===== src/rtl/lcd_write_sequencer.sv =====
// ---------------------------------------------------------------------------
// lcd_write_sequencer
//
// Generates HD44780-style write cycles (setup, enable pulse, hold, busy wait)
// on a write-only character LCD bus and shares that bus round-robin between
// two requesters. Clear (0x01) and home (0x02) commands get the long busy
// wait; every other write gets the short one.
//
// Optional feature macro: LCD_INIT_EN
//   When defined, reset enters a power-up delay and then issues the LCD init
//   command string (0x38, 0x38, 0x38, 0x0C, 0x01, 0x06) before accepting any
//   requester. When undefined, reset goes straight to IDLE.
//
// Ports:
//   clkin_50          system clock (50 MHz)
//   rst               synchronous reset, active-high
//   a_req/a_rs/a_data port A request (level, held until a_ack), reg select, byte
//   a_ack             one-cycle pulse on the last busy-wait cycle of A's write
//   b_req/b_rs/b_data port B, same as port A
//   b_ack             one-cycle pulse on the last busy-wait cycle of B's write
//   busy              high whenever the sequencer is not idle
//   lcd_d_out         LCD data bus value
//   lcd_en            LCD enable strobe
//   lcd_rw            LCD read/write, tied to write (0)
//   lcd_rs            LCD register select
// ---------------------------------------------------------------------------
module lcd_write_sequencer #(
  parameter int SETUP_CYC      = 2,
  parameter int EN_CYC         = 12,
  parameter int HOLD_CYC       = 2,
  parameter int SHORT_WAIT_CYC = 2000,
  parameter int LONG_WAIT_CYC  = 82000,
  parameter int POWERUP_CYC    = 750000
) (
  input  logic       clkin_50,
  input  logic       rst,
  input  logic       a_req,
  input  logic       a_rs,
  input  logic [7:0] a_data,
  output logic       a_ack,
  input  logic       b_req,
  input  logic       b_rs,
  input  logic [7:0] b_data,
  output logic       b_ack,
  output logic       busy,
  output logic [7:0] lcd_d_out,
  output logic       lcd_en,
  output logic       lcd_rw,
  output logic       lcd_rs
);

  // Counter load values: each timed state lasts N cycles, counting N-1 .. 0.
  localparam logic [19:0] SETUP_LD = 20'(SETUP_CYC - 1);
  localparam logic [19:0] EN_LD    = 20'(EN_CYC - 1);
  localparam logic [19:0] HOLD_LD  = 20'(HOLD_CYC - 1);
  localparam logic [19:0] SHORT_LD = 20'(SHORT_WAIT_CYC - 1);
  localparam logic [19:0] LONG_LD  = 20'(LONG_WAIT_CYC - 1);
`ifdef LCD_INIT_EN
  localparam logic [19:0] PWR_LD   = 20'(POWERUP_CYC - 1);
`endif

  typedef enum logic [2:0] {
    S_IDLE, S_SETUP, S_ENABLE, S_HOLD, S_WAIT, S_INIT_PWR, S_INIT_CMD
  } state_e;

  state_e      state_q, state_d;
  logic [19:0] cnt_q, cnt_d;
  logic [19:0] wait_ld_q, wait_ld_d;
  logic        rs_q, rs_d;
  logic [7:0]  data_q, data_d;
  logic        en_q, en_d;
  logic        busy_q, busy_d;
  logic        a_ack_q, a_ack_d;
  logic        b_ack_q, b_ack_d;
  logic        last_b_q, last_b_d;  // 1: port B was granted most recently
  logic        gnt_b_q, gnt_b_d;    // port owning the write in flight

  logic        cnt_zero;
  logic        grant, pick_b, sel_rs, ack_fire, init_phase;
  logic [7:0]  sel_data;

  // Clear and home need the long busy wait.
  function automatic logic [19:0] wait_load(input logic rs, input logic [7:0] d);
    return (!rs && (d == 8'h01 || d == 8'h02)) ? LONG_LD : SHORT_LD;
  endfunction

`ifdef LCD_INIT_EN
  logic       in_init_q, in_init_d;
  logic [2:0] idx_q, idx_d;

  function automatic logic [7:0] init_cmd(input logic [2:0] i);
    case (i)
      3'd3:    return 8'h0C;
      3'd4:    return 8'h01;
      3'd5:    return 8'h06;
      default: return 8'h38;
    endcase
  endfunction

  assign init_phase = in_init_q;
`else
  assign init_phase = 1'b0;
`endif

  assign cnt_zero = (cnt_q == '0);

  // Round-robin: on a tie the port not granted last wins.
  assign grant    = a_req | b_req;
  assign pick_b   = b_req & (~a_req | ~last_b_q);
  assign sel_rs   = pick_b ? b_rs : a_rs;
  assign sel_data = pick_b ? b_data : a_data;

  always_comb begin
    // NOTE: every signal assigned here gets a default first, so no path can
    // leave it unassigned and infer a latch.
    state_d   = state_q;
    cnt_d     = cnt_zero ? cnt_q : cnt_q - 20'd1;
    wait_ld_d = wait_ld_q;
    rs_d      = rs_q;
    data_d    = data_q;
    last_b_d  = last_b_q;
    gnt_b_d   = gnt_b_q;
`ifdef LCD_INIT_EN
    in_init_d = in_init_q;
    idx_d     = idx_q;
`endif

    case (state_q)
      S_IDLE: begin
        if (grant) begin
          state_d   = S_SETUP;
          cnt_d     = SETUP_LD;
          rs_d      = sel_rs;
          data_d    = sel_data;
          wait_ld_d = wait_load(sel_rs, sel_data);
          gnt_b_d   = pick_b;
          last_b_d  = pick_b;
        end
      end
      S_SETUP: begin
        if (cnt_zero) begin
          state_d = S_ENABLE;
          cnt_d   = EN_LD;
        end
      end
      S_ENABLE: begin
        if (cnt_zero) begin
          state_d = S_HOLD;
          cnt_d   = HOLD_LD;
        end
      end
      S_HOLD: begin
        if (cnt_zero) begin
          state_d = S_WAIT;
          cnt_d   = wait_ld_q;
        end
      end
      S_WAIT: begin
        if (cnt_zero) begin
`ifdef LCD_INIT_EN
          if (in_init_q && idx_q != 3'd6) begin
            state_d = S_INIT_CMD;
          end else begin
            state_d   = S_IDLE;
            in_init_d = 1'b0;
          end
`else
          state_d = S_IDLE;
`endif
        end
      end
`ifdef LCD_INIT_EN
      S_INIT_PWR: begin
        if (cnt_zero) state_d = S_INIT_CMD;
      end
      S_INIT_CMD: begin
        state_d   = S_SETUP;
        cnt_d     = SETUP_LD;
        rs_d      = 1'b0;
        data_d    = init_cmd(idx_q);
        wait_ld_d = wait_load(1'b0, init_cmd(idx_q));
        idx_d     = idx_q + 3'd1;
      end
`endif
      default: state_d = S_IDLE;
    endcase

    // Outputs are registered from the next state so they line up with it.
    en_d     = (state_d == S_ENABLE);
    busy_d   = (state_d != S_IDLE);
    ack_fire = (state_d == S_WAIT) && (cnt_d == '0) && !init_phase;
    a_ack_d  = ack_fire && !gnt_b_d;
    b_ack_d  = ack_fire && gnt_b_d;
  end

  always_ff @(posedge clkin_50) begin
    // NOTE: state is updated with non-blocking assignments so every flop
    // samples the pre-edge values and the update order does not matter.
    if (rst) begin
      wait_ld_q <= '0;
      rs_q      <= 1'b0;
      data_q    <= 8'h00;
      en_q      <= 1'b0;
      a_ack_q   <= 1'b0;
      b_ack_q   <= 1'b0;
      last_b_q  <= 1'b1;
      gnt_b_q   <= 1'b0;
`ifdef LCD_INIT_EN
      state_q   <= S_INIT_PWR;
      cnt_q     <= PWR_LD;
      busy_q    <= 1'b1;
      in_init_q <= 1'b1;
      idx_q     <= 3'd0;
`else
      state_q   <= S_IDLE;
      cnt_q     <= '0;
      busy_q    <= 1'b0;
`endif
    end else begin
      state_q   <= state_d;
      cnt_q     <= cnt_d;
      wait_ld_q <= wait_ld_d;
      rs_q      <= rs_d;
      data_q    <= data_d;
      en_q      <= en_d;
      busy_q    <= busy_d;
      a_ack_q   <= a_ack_d;
      b_ack_q   <= b_ack_d;
      last_b_q  <= last_b_d;
      gnt_b_q   <= gnt_b_d;
`ifdef LCD_INIT_EN
      in_init_q <= in_init_d;
      idx_q     <= idx_d;
`endif
    end
  end

  assign a_ack     = a_ack_q;
  assign b_ack     = b_ack_q;
  assign busy      = busy_q;
  assign lcd_d_out = data_q;
  assign lcd_en    = en_q;
  assign lcd_rs    = rs_q;
  assign lcd_rw    = 1'b0;

endmodule

===== config.mk =====
export PLATFORM = asap7
export DESIGN_NAME = lcd_write_sequencer
export DESIGN_NICKNAME = d
export VERILOG_FILES = /design/src/rtl/lcd_write_sequencer.sv
export SDC_FILE = /design/constraint.sdc
export NUM_CORES = 1
export LEC_CHECK = 0
export ABC_AREA = 1
export BUFFER_PORTS_ARGS = -buffer_cell BUFx2_ASAP7_75t_R
export CAP_MARGIN = 20
export CORE_MARGIN = 0.5
export CORE_UTILIZATION = 54
export CORNER = BC
export CTS_BUF_LIST = BUFx8_ASAP7_75t_R
export DETAILED_ROUTE_END_ITERATION = 7
export PLACE_DENSITY = 0.79
export SLEW_MARGIN = 20
export SYNTH_ARGS = -nofsm -noshare
export SYNTH_HDL_FRONTEND = slang
export SYNTH_SLANG_ARGS = --single-unit
export TNS_END_PERCENT = 1

===== constraint.sdc =====
# times in ps, capacitances in fF
create_clock -name clkin_50 -period 240 [get_ports clkin_50]
set_clock_uncertainty 10 [all_clocks]
set_input_delay 48 -clock clkin_50 [delete_from_list [all_inputs] [get_ports clkin_50]]
set_output_delay 48 -clock clkin_50 [all_outputs]
set_load 1 [all_outputs]

==> insert_results.sql <==
INSERT INTO impl_metrics (metric_group, metric, value, unit) VALUES
('clock_network', 'clkTransAtPathRegs', '13', 'ps'),
('die', 'dieArea', '89.9', 'um2'),
('drt', 'post-route-drc-count', '0', ''),
('synth', 'postSynthNetCount', '345', ''),
('timing', 'fin_worst_hold_slack', '19.0', 'ps'),
('global_route', 'grt_pass1_vias', '2920', ''),
('worst_setup_path', 'crit_path_dat', '266', 'ps'),
('layout', 'finish.net_count', '444', ''),
('min_path', 'hp-class', 'input pin to flip-flop', ''),
('die', 'num_io_pins', '36', ''),
('clock_network', 'inserted_clock_buffers', '5', ''),
('synth', 'syn_std_cell_area', '38.8', 'um2'),
('die', 'die_x', '9.48', 'um'),
('timing', 'rsz0062_at_grt', 'true', ''),
('synth', 'synth.lib_cells_used.distinct', '26', ''),
('timing', 'final_max_slew_viol_count', '0', ''),
('worst_setup_path', 'reg2regPathDepth', '12', ''),
('synth', 'dominantRegCellSynth', 'DFFHQNx1_ASAP7_75t_R', ''),
('placed_design', 'place_hpwl', '599', 'um'),
('synth', 'synth-seq-cells', '41', ''),
('global_route', 'grt_pass1_wl', '1.22', 'mm'),
('drt', 'avgViaCountPerCell', '6.07', ''),
('placed_design', 'dp_slack', '-6.43', 'ps'),
('worst_setup_path', 'reg2reg_setup_slack', '-2', 'ps'),
('clock_network', 'clk_root_buffer_cell', 'BUFx8_ASAP7_75t_R', ''),
('synth', 'yosysTopAreaCell', 'DFFHQNx1_ASAP7_75t_R', ''),
('timing', 'worst_slew_pin_slew', '47.1', 'ps'),
('drt', 'detail-route-antenna-nets', '0', ''),
('worst_setup_path', 'timing.rr.end', 'b_ack', ''),
('worst_setup_path', 'worstSetupEndpoint', 'b_ack', ''),
('clock_network', 'clock_sink_count', '41', ''),
('drt', 'vias', '2937', ''),
('synth', 'synth-async-reset-ratio', '0', ''),
('layout', 'final_layout_size_suffix_gt1_frac', '0.410', ''),
('clock_network', 'cts_stage_hold_buffer_count', '0', ''),
('clock_network', 'cts_tree', 'done', ''),
('clock_network', 'worstSkewPairLatency', '37', 'ps'),
('global_route', 'grt_max_degree', '16', ''),
('synth', 'synthDominantCellAreaShare', '0.308', ''),
('synth', 'synth_seq_area_share', '0.308', ''),
('die', 'floorplan.initialDensity', '0.551', ''),
('global_route', 'grt-ovfl-total', '0', ''),
('timing', 'final_period_minus_worst_setup_slack', '242', 'ps'),
('worst_setup_path', 'critical_path_peak_fanout', '6', ''),
('timing', 'finalCritPeriodShare', '1.01', ''),
('global_route', 'groute.usage.overall', '0.108', ''),
('run_status', 'outcome', 'complete, but fails checks', ''),
('timing', 'report.final.setup_viol', '2', ''),
('job', 'drv.max_cap_violation_count', '0', ''),
('placed_design', 'place.gp.congestion', '0.560', ''),
('drt', 'first_iter_violations', '23', ''),
('min_path', 'min_from', 'b_rs', ''),
('die', 'chipHeight', '9.48', 'um'),
('run_status', 'failed_checks', 'negative setup slack', ''),
('worst_setup_path', 'critPathCaptureType', 'flip-flop', ''),
('worst_setup_path', 'timing.critical_path.required', '264', 'ps'),
('synth', 'synthesis.yosys.warnings', '1', ''),
('clock_network', 'cts_buffer_depth', '2', ''),
('layout', 'antennaDiodeCount', '0', ''),
('worst_setup_path', 'startpoint_class_of_the_critical_path', 'flip-flop', ''),
('die', 'floorplan.core_area', '70.5', 'um2'),
('layout', 'final_area', '50.0', 'um2'),
('placed_design', 'numPortBuffers', '34', ''),
('clock_network', 'htree_num_levels', '2', ''),
('synth', 'synth.top_cells.by_area', 'DFFHQNx1_ASAP7_75t_R 31%, NOR2x1_ASAP7_75t_R 10%, AOI21x1_ASAP7_75t_R 8.7%, NAND2x1_ASAP7_75t_R 8.6%, AND2x2_ASAP7_75t_R 5.9%', ''),
('drt', 'drt-total-wl', '739', 'um'),
('worst_setup_path', 'timing_worst_setup_path_type', 'flip-flop to flip-flop', ''),
('drt', 'drt_first_pass_iters', '3', ''),
('timing', 'postLayoutSetupSlackWorst', '-2.25', 'ps'),
('drt', 'drt-wirelength-per-cell', '1.53', 'um'),
('worst_setup_path', 'setup.worst_path.start', 'cnt_q[0]', ''),
('timing', 'maximum_frequency_from_static_timing_analysis', '4130', 'MHz'),
('timing', 'timing.final.hold_violations', '0', ''),
('placed_design', 'dpl-instance-area', '48.1', 'um2'),
('worst_setup_path', 'worstReg2RegStart', 'cnt_q[0]', ''),
('layout', 'areaGrowthSynthToFinish', '28.8', '%'),
('timing', 'max_slew_margin', '0.853', ''),
('die', 'rows', '31', ''),
('synth', 'synthesis.area_per_instance', '0.120', 'um2'),
('synth', 'synthesis.instances', '323', '');
## critical path: stages, from the launching register on
cell                  delay, ps
DFFHQNx1_ASAP7_75t_R         44
NAND2x2_ASAP7_75t_R          16
NOR2x2_ASAP7_75t_R           13
NAND2x2_ASAP7_75t_R          18
NOR2x2_ASAP7_75t_R           14
NAND2x2_ASAP7_75t_R          16
BUFx6f_ASAP7_75t_R           17
AND3x1_ASAP7_75t_R           20
NOR2x1_ASAP7_75t_R           13
NAND2x1_ASAP7_75t_R          13
NOR2x1_ASAP7_75t_R           10
NAND3x1_ASAP7_75t_R          20
NOR3x1_ASAP7_75t_R           14
## placed cells by master, fill, tap and decap left out
| cell type | netlist | final |
|---|---|---|
| INVx1_ASAP7_75t_R | 41 | 42 |
| AOI21x1_ASAP7_75t_R | 29 | 29 |
| BUFx8_ASAP7_75t_R | 0 | 6 |
| XNOR2x2_ASAP7_75t_R | 2 | 2 |
| AND2x2_ASAP7_75t_R | 26 | 26 |
| XOR2x2_ASAP7_75t_R | 9 | 9 |
| AND3x1_ASAP7_75t_R | 14 | 14 |
| DFFHQNx1_ASAP7_75t_R | 41 | 39 |
| NAND3x1_ASAP7_75t_R | 10 | 9 |
| TIELOx1_ASAP7_75t_R | 1 | 1 |
| OAI21x1_ASAP7_75t_R | 12 | 12 |
| AO21x1_ASAP7_75t_R | 12 | 12 |
| DFFHQNx2_ASAP7_75t_R | 0 | 2 |
| INVx4_ASAP7_75t_R | 2 | 2 |
| NOR3x1_ASAP7_75t_R | 6 | 5 |
| NOR2x2_ASAP7_75t_R | 4 | 4 |
| OR2x2_ASAP7_75t_R | 1 | 1 |
| NAND2x2_ASAP7_75t_R | 5 | 7 |
| OR4x1_ASAP7_75t_R | 2 | 2 |
| INVx2_ASAP7_75t_R | 2 | 2 |
| BUFx6f_ASAP7_75t_R | 0 | 4 |
| BUFx2_ASAP7_75t_R | 6 | 34 |
| NOR3x2_ASAP7_75t_R | 0 | 1 |
| OA21x2_ASAP7_75t_R | 4 | 4 |
| AND4x1_ASAP7_75t_R | 2 | 2 |
| NAND2x1_ASAP7_75t_R | 38 | 36 |
| NAND3x2_ASAP7_75t_R | 1 | 2 |
| OA211x2_ASAP7_75t_R | 6 | 6 |
| BUFx3_ASAP7_75t_R | 1 | 61 |
| NOR2x1_ASAP7_75t_R | 46 | 46 |
## cell type report
| type | instances | area (um2) |
|---|---|---|
| clock buffer | 6 | 1.05 |
| clock inverter | 1 | 0.0437 |
| fill | 362 | 20.5 |
| inverter | 45 | 2.08 |
| multi-input combinational | 229 | 24.6 |
| sequential | 41 | 12.0 |
| tap | 62 | 1.81 |
| tie | 1 | 0.0437 |
| timing repair buffer | 99 | 8.40 |
## timing repair
item / in CTS / in global routing
setup buffers: 3 / 2
setup endpoints to repair: 2 / 3
gates resized for setup: 3 / 1
pin swaps: 11 / 9
## stage by stage
step	TNS (ps)	utilization	cells
floorplan	-50.6	-	323
global placement	-6.84	0.682	472
finish	-4.10	0.709	484
global route	-20.7	0.709	484
detailed placement	-12.7	0.682	472
CTS	-0.265	0.705	482
## flip-flops by register name, indices dropped and copies added, names as in the netlist
signal and flops:
a_ack 1, lcd_d_out 8, last_b_q 1, busy 1, b_ack 1, lcd_en 1
lcd_rs 1, wait_ld_q 3, state_q 3, cnt_q 20, gnt_b_q 1
## synth_stat cells (4+ instances only)
library cell and number:
NOR2x1_ASAP7_75t_R 46, DFFHQNx1_ASAP7_75t_R 41, INVx1_ASAP7_75t_R 41, NAND2x1_ASAP7_75t_R 38, AOI21x1_ASAP7_75t_R 29, AND2x2_ASAP7_75t_R 26
AND3x1_ASAP7_75t_R 14, AO21x1_ASAP7_75t_R 12, OAI21x1_ASAP7_75t_R 12, NAND3x1_ASAP7_75t_R 10, XOR2x2_ASAP7_75t_R 9, BUFx2_ASAP7_75t_R 6
NOR3x1_ASAP7_75t_R 6, OA211x2_ASAP7_75t_R 6, NAND2x2_ASAP7_75t_R 5, NOR2x2_ASAP7_75t_R 4, OA21x2_ASAP7_75t_R 4
## cells by family after synthesis
family	synth area share
XOR/XNOR	0.0454
buffers and inverters	0.0672
other	0.00113
AND/OR/NAND/NOR	0.400
AO/OA/AOI/OAI	0.179
flip-flops	0.308
## worst min-delay path by stage
stage               slack, ps             to  cells past startpoint
finish                     19         lcd_rs                      3
global route               20         lcd_rs                      3
CTS                        19         lcd_rs                      3
detailed placement         36  wait_ld_q[14]                      2
global placement           35  wait_ld_q[14]                      2
floorplan                  34   lcd_d_out[0]                      2
## metal layers
metal  global-route usage  routed length (um)
M2                  0.236                 288
M3                  0.232                 389
M4                 0.0223                  42
M6                      0                   0
M7                      0                   0
M5                 0.0314                  19
Power is not shown: default switching activity piles up to over one toggle a cycle in this logic, so the estimate is an artifact.
